## config.mk

```make
export PLATFORM = asap7
export DESIGN_NAME = quad_encoder_tx
export DESIGN_NICKNAME = d
export VERILOG_FILES = /design/src/rtl/quad_encoder_tx.sv
export SDC_FILE = /design/constraint.sdc
export NUM_CORES = 1
export LEC_CHECK = 0
export BUFFER_PORTS_ARGS = -buffer_cell BUFx2_ASAP7_75t_R
export CELL_PAD_IN_SITES_DETAIL_PLACEMENT = 2
export CELL_PAD_IN_SITES_GLOBAL_PLACEMENT = 2
export CORE_MARGIN = 2
export CORE_UTILIZATION = 40
export CORNER = WC
export DETAILED_ROUTE_END_ITERATION = 10
export PLACE_DENSITY = 0.94
export SLEW_MARGIN = 40
export SYNTH_ARGS = -nofsm -noshare
export SYNTH_HDL_FRONTEND = slang
export SYNTH_SLANG_ARGS = --single-unit
```

## constraint.sdc

```tcl
# times in ps, capacitances in fF
create_clock -name clk -period 754 [get_ports clk]
set_input_delay 113.1 -clock clk [delete_from_list [all_inputs] [get_ports clk]]
set_output_delay 113.1 -clock clk [all_outputs]
set_load 0.5 [all_outputs]
```

## src/rtl/quad_encoder_tx.sv

```systemverilog
// rtl/quad_encoder_tx.sv - quadrature (enc_a/enc_b) step generator driven by a move command
module quad_encoder_tx #(
  parameter int STEP_DIV = 1000,
  parameter int CNT_W    = 8
) (
  input  logic             clk,
  input  logic             reset,
  input  logic             cmd_valid,
  output logic             cmd_ready,
  input  logic             cmd_dir,
  input  logic [CNT_W-1:0] cmd_steps,
  output logic             enc_a,
  output logic             enc_b,
  output logic             busy,
  output logic             done,
  output logic [CNT_W-1:0] steps_left
);

  localparam int DIV_W = (STEP_DIV > 2) ? $clog2(STEP_DIV) : 1;
  localparam logic [DIV_W-1:0] DIV_LAST = DIV_W'(STEP_DIV - 1);

  typedef enum logic {
    IDLE = 1'b0,
    RUN  = 1'b1
  } state_t;

  state_t           state_q, state_d;
  logic [DIV_W-1:0] div_q, div_d;
  logic [1:0]       phase_q, phase_d;
  logic             dir_q, dir_d;
  logic [CNT_W-1:0] steps_left_q, steps_left_d;
  logic             enc_a_q, enc_a_d;
  logic             enc_b_q, enc_b_d;
  logic             done_q, done_d;

  // Gray state {A,B} for a phase; up walks 00,10,11,01 and down walks 00,01,11,10
  function automatic logic [1:0] gray_ab(input logic dir, input logic [1:0] ph);
    logic [1:0] ab;
    case (ph)
      2'd0:    ab = 2'b00;
      2'd1:    ab = dir ? 2'b10 : 2'b01;
      2'd2:    ab = 2'b11;
      default: ab = dir ? 2'b01 : 2'b10;
    endcase
    return ab;
  endfunction

  // Next-state logic: command accept in IDLE, divider/phase/step bookkeeping in RUN
  always_comb begin
    state_d      = state_q;
    div_d        = div_q;
    phase_d      = phase_q;
    dir_d        = dir_q;
    steps_left_d = steps_left_q;
    enc_a_d      = enc_a_q;
    enc_b_d      = enc_b_q;
    done_d       = 1'b0;

    case (state_q)
      IDLE: begin
        // Outputs rest at 00 between commands
        enc_a_d = 1'b0;
        enc_b_d = 1'b0;
        if (cmd_valid) begin
          dir_d = cmd_dir;
          if (cmd_steps == '0) begin
            // Empty move: acknowledge immediately without leaving IDLE
            done_d = 1'b1;
          end else begin
            state_d      = RUN;
            steps_left_d = cmd_steps;
            div_d        = '0;
            phase_d      = 2'd0;
          end
        end
      end

      RUN: begin
        if (div_q == DIV_LAST) begin
          div_d                = '0;
          phase_d              = phase_q + 2'd1;
          {enc_a_d, enc_b_d}   = gray_ab(dir_q, phase_q + 2'd1);
          // Wrapping from phase 3 back to 00 completes one full step
          if (phase_q == 2'd3) begin
            if (steps_left_q != '0) begin
              steps_left_d = steps_left_q - 1'b1;
            end
            if (steps_left_q <= CNT_W'(1)) begin
              state_d = IDLE;
              done_d  = 1'b1;
            end
          end
        end else begin
          div_d = div_q + 1'b1;
        end
      end

      default: begin
        state_d = IDLE;
      end
    endcase
  end

  // State register; reset drops outputs to 00, which is falling-only and so never counts
  always_ff @(posedge clk) begin
    if (reset) begin
      state_q      <= IDLE;
      div_q        <= '0;
      phase_q      <= 2'd0;
      dir_q        <= 1'b0;
      steps_left_q <= '0;
      enc_a_q      <= 1'b0;
      enc_b_q      <= 1'b0;
      done_q       <= 1'b0;
    end else begin
      state_q      <= state_d;
      div_q        <= div_d;
      phase_q      <= phase_d;
      dir_q        <= dir_d;
      steps_left_q <= steps_left_d;
      enc_a_q      <= enc_a_d;
      enc_b_q      <= enc_b_d;
      done_q       <= done_d;
    end
  end

  assign cmd_ready  = (state_q == IDLE);
  assign busy       = (state_q == RUN);
  assign done       = done_q;
  assign enc_a      = enc_a_q;
  assign enc_b      = enc_b_q;
  assign steps_left = steps_left_q;

endmodule

```

==> reports/metrics.cfg, run 1 <==
[power]
ir_drop_mv=0.6908
leakage_uw=0.3032
power_density_mw_per_mm2=2618

[worst_setup_path]
worst-r2r-cell-count=6
arrival_ps=598
startpoint_type=register
critPathKind=register to register
endpoint_kind=register
required_ps=811
path_max_fanout=8

[final_layout]
seq_area_um2=7.305
multi_input_area_um2=13.60
post-route-util_pct=43.93
final_cell_mix=28 x BUFx2, 24 x DFFHQNx1, 19 x INVx1, 19 x AND2x2, 14 x NAND2x1
drive_above_1_share_pct=43.35
syn_to_final_growth_pct=5.392
antenna-diode-count=0
final_common_cell=BUFx2
fin_nets=216
fillers=391

[sta]
slew_headroom_pct=49.86
tightest_slew_ps=160.4
min_period_ps=540.3
tns_ps=0
clock-skew-final_ps=8.398
slew_viol_final=0
finalSetupViolations=0
fmax_mhz=1851
finalCritPeriodShare_pct=71.66
hold_violations=0
grt_setup_unrepaired=no
holdWs_ps=71.58

[die]
die-area_um2=139.2
start_util_pct=41.68
io_pins=25
core_area_um2=58.38
rows=28
die_width_um=11.80
die_h_um=11.80

[placed_design]
port_buffers=24
gp_congestion=0.5319
dpl.hpwl_um=379.5

[global_routing]
grt_usage_pct=4.445
grt_remaining_overflow=0
grt_max_degree=21
grt_pass1_vias=1656
grt_pass1_wl_um=809

[clocking]
h-tree-depth=1
cts_resized=0
clk_latency_ps=76
cts.clk_slew.worst_paths_ps=70
root_buffer=BUFx2
cts_tree=built
cts.sinks=25
cts_setup_buffers=0
cts_buffers=3
ctsLongestPathBuffers=2
hold_buffers=0

[hold_path]
min_path_type=input port to register
whs_path_depth=2

[detailed_routing]
first_pass_iters=2
ant_nets=0
wire_per_inst_um=1.911
vias=1653
viasPerCell=6.382
drc=0
postRouteWirelength_um=495
drt_iter0_drc=64

[run_status]
outcome=finished, final reports clean

[synthesis]
ys_seq_area_share_pct=29.96
yosysWarningCount=1
syn_nets=206
synthCells=194
netlist_area_um2=24.33
synth_cell_type_count=29
synth.avg_cell_area_um2=0.1254
synth-seq-cells=25

[job]
max_cap_violations=0

## Yosys cell counts (all sizes together)
| master | count | area (um^2) |
|---|---|---|
| AND5 | 2 | 0.2333 |
| AO221 | 1 | 0.1458 |
| OR4 | 3 | 0.3062 |
| OA22 | 1 | 0.1458 |
| AO32 | 1 | 0.1166 |
| OR2 | 7 | 0.6124 |
| NOR3 | 2 | 0.3208 |
| AND3 | 5 | 0.4374 |
| AO21 | 10 | 0.8748 |
| OA211 | 12 | 1.400 |
| AND4 | 3 | 0.3062 |
| BUF | 21 | 2.552 |
| NOR2 | 8 | 0.6998 |
| INV | 20 | 0.8894 |
| NAND2 | 14 | 1.225 |
| DFFHQN | 25 | 7.290 |
| OA21 | 7 | 0.7144 |
| OR5 | 2 | 0.2333 |
| OAI21 | 5 | 0.5832 |
| XNOR2 | 10 | 1.604 |
| AOI21 | 4 | 0.4666 |
| OR3 | 6 | 0.5249 |
| AOI211 | 4 | 0.6998 |
| OAI22 | 2 | 0.2916 |
| AND2 | 19 | 1.662 |
## state kept, by name, summed over array words and instances (netlist names)
| name | count |
|---|---|
| busy | 1 |
| phase_q | 2 |
| enc_b | 1 |
| dir_q | 1 |
| steps_left | 8 |
| done | 1 |
| enc_a | 1 |
| div_q | 10 |
## metrics by stage
stage          setup WS, ps  instance area, um^2  power [uW]  std cells
4_1_cts               211.6                25.65       67.59        259
2_1_floorplan         246.7                24.33       54.19        194
3_3_place_gp          216.2                25.17       54.22        253
5_1_grt               199.3                25.65       69.47        259
6_report              213.7                25.65       67.14        259
3_5_place_dp          223.5                25.35       54.73        255
## worst max-delay path, cell delays in order, from the launching register on
cell	delay [ps]
DFFHQNx1	134
OR4x1	82
OR5x1	114
AO221x1	80
BUFx3	50
NAND2x1	18
OA211x2	43
## per-layer routing
layer	global-route usage (%)	routed length [um]	vias to the layer above
M3	8.900	234	62
M2	9.926	205	908
M7	0	0	-
M1	-	-	665
M4	0.9821	29	18
M6	0	0	0
M5	1.722	25	0
## cells by family after synthesis
family,Yosys count,share of synthesized area [%]
compound gates,47,22.35
buf+inv,41,14.14
xor+xnor,10,6.591
simple gates,71,26.96
flops,25,29.96
## layout make-up
cell class                 count  share of cell area [%]
multi-input combinational    128                   53.04
sequential                    25                   28.48
timing repair buffer          26                   7.504
tap                           56                   6.367
inverter                      20                   3.468
clock buffer                   4                   1.137
## power breakdown
group	switching, uW	leakage [uW]	internal (uW)
Clock	9.55	0.00377	4.23
Sequential	2.51	0.0660	32.5
Combinational	7.05	0.233	11.0
Total	19.1	0.303	47.7
## final timing paths
kind / start / to / slack, ps
hold reg to reg: div_q[9]$_SDFFE_PP0P_ / div_q[9]$_SDFFE_PP0P_ / 91
hold / removal: reset / phase_q[0]$_SDFFE_PP0P_ / 72
setup reg to reg: div_q[5]$_SDFFE_PP0P_ / steps_left[2]$_SDFFE_PP0P_ / 214
setup / recovery: div_q[5]$_SDFFE_PP0P_ / steps_left[2]$_SDFFE_PP0P_ / 214
No activity file was read; power rests on OpenSTA's default activity.
==> inputs of run 2 (changes only) <==
CORE_UTILIZATION = 34   (was 40)
PLACE_DENSITY = 0.86   (was 0.94)
clock period = 480 ps   (was 754 ps; I/O delays follow)
==> run 2 against run 1 <==
Hold slack worse by 37 ps. Highest routed layer unchanged. Critical path type unchanged. Die area is 12% higher. Fmax is 22% higher. Global-route usage is 0.34 points lower. Largest power group unchanged.
==> reports/metrics.cfg, run 2 (synthesized netlist as in run 1, its figures left out) <==
[global_routing]
grt_pass1_vias=1688  ; +1.9%
grt_usage_pct=4.110  ; -0.34 points
grt_remaining_overflow=0  ; unchanged
grt_max_degree=17  ; -19%
grt_pass1_wl_um=819  ; +1.2%

[detailed_routing]
ant_nets=0  ; unchanged
postRouteWirelength_um=516  ; +4.2%
drt_iter0_drc=58  ; -9.4%
viasPerCell=6.233  ; -2.3%
wire_per_inst_um=1.876  ; -1.8%
first_pass_iters=3  ; +1
vias=1714  ; +3.7%
drc=0  ; unchanged

[final_layout]
regMostFlops=div_q
largest_reg_flops=10  ; unchanged
drive_above_1_share_pct=46.05  ; +2.7 points
antenna-diode-count=0  ; unchanged
final_cell_area_um2=26.74  ; +4.3%
syn_to_final_growth_pct=9.886
fin_nets=228  ; +5.6%
final_cell_mix=40 x BUFx2, 25 x DFFHQNx1, 19 x INVx1, 19 x AND2x2, 14 x NAND2x1
final_common_cell=BUFx2
final_cell_count_no_fill=275  ; +6.2%

[placed_design]
dpl_cell_area_um2=26.32  ; +3.8%
gp_congestion=0.5386  ; +1.3%
dpl.hpwl_um=409.9  ; +8.0%
port_buffers=24  ; unchanged
post-place-cells=271  ; +6.3%

[run_status]
outcome=finished, final reports clean

[die]
die_width_um=12.46  ; +5.6%
die-area_um2=155.2  ; +12%
core_area_um2=67.80  ; +16%
io_pins=25  ; unchanged
start_util_pct=35.89  ; -5.8 points
rows=30  ; +7.1%
die_h_um=12.46  ; +5.6%

[clocking]
hold_buffers=0  ; unchanged
cts_tree=built
ctsLongestPathBuffers=2  ; unchanged
root_buffer=BUFx2
clk_latency_ps=77  ; about the same
cts_buffers=3  ; unchanged
h-tree-depth=1  ; unchanged
cts_setup_buffers=0  ; unchanged
cts.clk_slew.worst_paths_ps=71  ; about the same
cts.sinks=25  ; unchanged
cts_resized=0  ; unchanged

[worst_setup_path]
arrival_ps=496  ; -102 ps
crit_path_cell_trace=BUFx2, OR5x1, OR3x1, OR2x2, OA21x2, NOR3x1
slowest_delay_ps=109  ; -25 ps
critPathKind=register to register
required_ps=532  ; -279 ps
endpoint_kind=register
worst-r2r-cell-count=6  ; unchanged
rr_startpoint=div_q[0]$_SDFFE_PP0P_
crit_slowest_cell=OR5x1
startpoint_type=register
r2r_slack_ps=37  ; -177 ps
worstSetupPathDepth=6  ; unchanged
critical-path-top-delay-family=simple AND/OR/NAND/NOR gates
r2r_end=div_q[8]$_SDFFE_PP0P_
path_buf_inv=1  ; unchanged
path_max_fanout=7  ; -1

[hold_path]
min_path_type=input port to register
whs_path_depth=2  ; unchanged
hold_end=phase_q[0]$_SDFFE_PP0P_
hold_start=reset

[sta]
slew_viol_final=0  ; unchanged
fmax_mhz=2256  ; +22%
finalCritPeriodShare_pct=92.36  ; +21 points
tightest_slew_ps=165.1  ; +4.631 ps
grt_setup_unrepaired=no
slew_headroom_pct=48.42  ; -1.4 points
finalSetupViolations=0  ; unchanged
tns_ps=0  ; unchanged
hold_violations=0  ; unchanged
clock-skew-final_ps=9.604  ; +1.206 ps
min_period_ps=443.3  ; -97.02 ps
holdWs_ps=34.16  ; -37.42 ps

[power]
ir_drop_mv=0.9772  ; +41%
total_power_uw=111.6  ; +66%
leakage_uw=0.3217  ; +6.1%
power_density_mw_per_mm2=4172  ; +59%

[job]
max_cap_violations=0  ; unchanged

[run 2: worst max-delay path by stage]
stage                     startpoint                          to  slack (ps)
3_5_place_dp   div_q[0]$_SDFFE_PP0P_       div_q[8]$_SDFFE_PP0P_          52
4_1_cts        div_q[0]$_SDFFE_PP0P_       div_q[8]$_SDFFE_PP0P_          36
5_1_grt        div_q[0]$_SDFFE_PP0P_       div_q[8]$_SDFFE_PP0P_          24
3_3_place_gp   div_q[0]$_SDFFE_PP0P_       div_q[8]$_SDFFE_PP0P_          58
2_1_floorplan  div_q[5]$_SDFFE_PP0P_  steps_left[2]$_SDFFE_PP0P_         -26
6_report       div_q[0]$_SDFFE_PP0P_       div_q[8]$_SDFFE_PP0P_          37
[run 2: layout make-up]
cell class              count  area [um^2]
fillers                   449        41.06
multi-input cells         128        13.60
flip-flops and latches     25        7.290
repair buffers             38        2.785
well taps                  60        1.750
inverters                  20       0.8894
clock buffers               4       0.4228
[run 2: per-stage QoR]
stage	util (%)	setup slack (ps)
4_1_cts	39.44	35.67
2_1_floorplan	-	-25.95
5_1_grt	39.44	24.08
3_5_place_dp	38.82	52.48
6_report	39.44	36.67
3_3_place_gp	38.82	57.94
[run 2: metal layers]
metal / GRT usage (%) / wire [um] / vias up / part of all wire [%]
M1: - / - / 689 / -
M6: 0 / 0 / 0 / 0
M5: 1.494 / 26 / 0 / 5.0
M7: 0 / 0 / - / 0
M4: 0.8850 / 28 / 19 / 5.4
M2: 8.876 / 213 / 946 / 41
M3: 8.570 / 246 / 60 / 48
[run 2: power breakdown]
| part | internal, uW | switching [uW] | leakage (uW) |
|---|---|---|---|
| combinational | 17.9 | 13.1 | 0.249 |
| clock | 11.9 | 15.0 | 0.00707 |
| sequential | 51.0 | 2.34 | 0.0654 |
==> inputs of run 3 (changes only) <==
CORE_MARGIN = 2.5   (was 2)
CTS_CLUSTER_SIZE = 20   (was default)
RECOVER_POWER = 100   (was default)
==> run 3 against run 2 <==
Global-route usage is 0.55 points lower. Flip-flop and latch count stayed put. Hold slack worse by 0.50 ps. Non-clock buffer count is 4 higher. Combinational power is 4% higher. Setup slack worse by 4.4 ps. Clock power is 22% lower. Sequential share of layout area is 0.22 points lower. Design area is 0.82% higher. Clock-buffer cell count stayed put. Final cell count is 1.5% higher. Critical endpoint is now steps_left[7]$_SDFFE_PP0P_. Largest cell class unchanged.
==> reports/metrics.cfg, run 3 (synthesized netlist as in run 1, its figures left out) <==
[run_status]
outcome=finished, final reports clean

[final_layout]
fin_nets=232  ; +1.8%
final_cell_area_um2=26.96  ; +0.82%
largest_reg_flops=10  ; unchanged
regMostFlops=div_q
drive_above_1_share_pct=47.03  ; +0.99 points
antenna-diode-count=0  ; unchanged
final_common_cell=BUFx2
seq_area_um2=7.290  ; unchanged
fillers=450  ; +0.22%
final_cell_count_no_fill=279  ; +1.5%
multi_input_area_um2=13.60  ; unchanged
syn_to_final_growth_pct=10.78
final_cell_mix=45 x BUFx2, 25 x DFFHQNx1, 19 x INVx1, 19 x AND2x2, 14 x NAND2x1

[worst_setup_path]
slowest_delay_ps=93  ; -16 ps
startpoint_type=register
crit_slowest_cell=DFFHQNx1
path_max_fanout=12  ; +5
critPathKind=register to register
endpoint_kind=register
arrival_ps=504  ; +8 ps
required_ps=536  ; +4 ps
crit_path_cell_trace=OR4x1, OR5x1, AO221x1, BUFx6f, NAND2x1, OA211x2

[detailed_routing]
wire_per_inst_um=1.853  ; -1.2%
m4_length_um=32  ; +14%
viasPerCell=6.004  ; -3.7%
first_pass_iters=4  ; +1
ant_nets=0  ; unchanged
wl_m3_um=249  ; +1.2%
drc=0  ; unchanged
drt_iter0_drc=30  ; -48%
wl_m2_um=216  ; +1.4%
vias=1675  ; -2.3%
postRouteWirelength_um=517  ; +0.19%

[clocking]
hold_buffers=0  ; unchanged
cts.clk_slew.worst_paths_ps=67  ; -3 ps
cts_resized=0  ; unchanged
cts_setup_buffers=0  ; unchanged
cts.sinks=25  ; unchanged
cts_buffers=3  ; unchanged
h-tree-depth=1  ; unchanged
root_buffer=BUFx2
ctsLongestPathBuffers=2  ; unchanged
clk_latency_ps=75  ; -2 ps
cts_tree=built

[die]
die_width_um=13.46  ; +8.0%
core_area_um2=67.80  ; unchanged
rows=30  ; unchanged
die_h_um=13.46  ; +8.0%
io_pins=25  ; unchanged
start_util_pct=35.89  ; unchanged
die-area_um2=181.1  ; +17%

[global_routing]
grt_remaining_overflow=0  ; unchanged
grt_pass1_vias=1692  ; +0.24%
grt_usage_pct=3.555  ; -0.55 points
grt_max_degree=17  ; unchanged
grt_pass1_wl_um=847  ; +3.4%

[sta]
fmax_mhz=2233  ; -0.99%
slew_viol_final=0  ; unchanged
tightest_slew_ps=154.4  ; -10.64 ps
finalSetupViolations=0  ; unchanged
hold_violations=0  ; unchanged
clock-skew-final_ps=8.645  ; -0.9591 ps
grt_setup_unrepaired=no
slew_headroom_pct=51.74  ; +3.3 points
min_period_ps=447.7  ; +4.413 ps
finalCritPeriodShare_pct=93.28  ; +0.92 points

[power]
p_switching_uw=29.79  ; -2.1%
netSwitchingFraction_pct=28.04  ; +0.75 points
leakage_uw=0.3245  ; +0.87%
intPower_uw=76.14  ; -5.8%
power_density_mw_per_mm2=3942  ; -5.5%
ir_drop_mv=0.9856  ; +0.86%
p_seq_share_pct=49.9  ; +2.0 points
power_frac_comb_pct=30.4  ; +2.5 points
clockPowerShare_pct=19.7  ; -4.5 points

[placed_design]
gp_congestion=0.5181  ; -3.8%
dpl_cell_area_um2=26.67  ; +1.3%
post-place-cells=275  ; +1.5%
dpl.hpwl_um=423.9  ; +3.4%
port_buffers=24  ; unchanged

[hold_path]
min_path_type=input port to register

[job]
max_cap_violations=0  ; unchanged

[run 3: changes by cell type in the layout (fill, tap and decap cells not counted), sizes merged]
cell and change:
BUF +4
[run 3: metrics by stage]
stage                     utilization, %  setup WS (ps)  hold slack (ps)  TNS, ps  total power (uW)
after CTS                          39.76          30.33            33.02        0             107.3
after global placement             39.33          47.02            91.44        0             87.08
final                              39.76          32.26            33.65        0             106.3
after floorplan                        -         -25.95            86.49   -76.82             84.94
after detailed placement           39.33          40.79            93.02        0             87.70
after global routing               39.76          19.17            33.46        0             110.3
[run 3: worst max-delay path: cells and delay by family, from the launching register on]
family	cells	cell delay (ps)
simple gates	3	174
compound gates	2	115
flops	1	92
buf+inv	1	47
[run 3: final timing paths]
check,from,end,slack (ps),depth (start not counted)
worst min-delay path,reset,phase_q[0]$_SDFFE_PP0P_,34,2
worst max-delay path,div_q[8]$_SDFFE_PP0P_,steps_left[7]$_SDFFE_PP0P_,32,6
worst min register to register,div_q[9]$_SDFFE_PP0P_,div_q[9]$_SDFFE_PP0P_,92,1
worst max register to register,div_q[8]$_SDFFE_PP0P_,steps_left[7]$_SDFFE_PP0P_,32,6
[run 3: per-layer routing]
| metal | global-route usage [%] | up-vias | part of all wire [%] |
|---|---|---|---|
| M7 | 0 | - | 0 |
| M6 | 0 | 0 | 0 |
| M5 | 1.209 | 0 | 3.5 |
| M4 | 1.011 | 13 | 6.2 |
| M3 | 7.076 | 50 | 48 |
| M2 | 7.868 | 915 | 42 |
| M1 | - | 697 | - |
[run 3: final cells by class]
cell class                 count  share of cell area, %
sequential                    25                  27.04
inverter                      20                  3.299
tap                           60                  6.490
timing repair buffer          42                  11.63
multi-input combinational    128                  50.46
clock buffer                   4                  1.082
[run 3: power groups by stage]
stage | logic [uW] | registers [uW] | clock network (uW)
floorplan | 29.4 | 55.5 | 0
global placement | 32.0 | 55.0 | 0
detailed placement | 32.6 | 55.1 | 0
CTS | 32.8 | 53.1 | 21.5
global route | 34.3 | 53.3 | 22.7
finish | 32.3 | 53.0 | 21.0
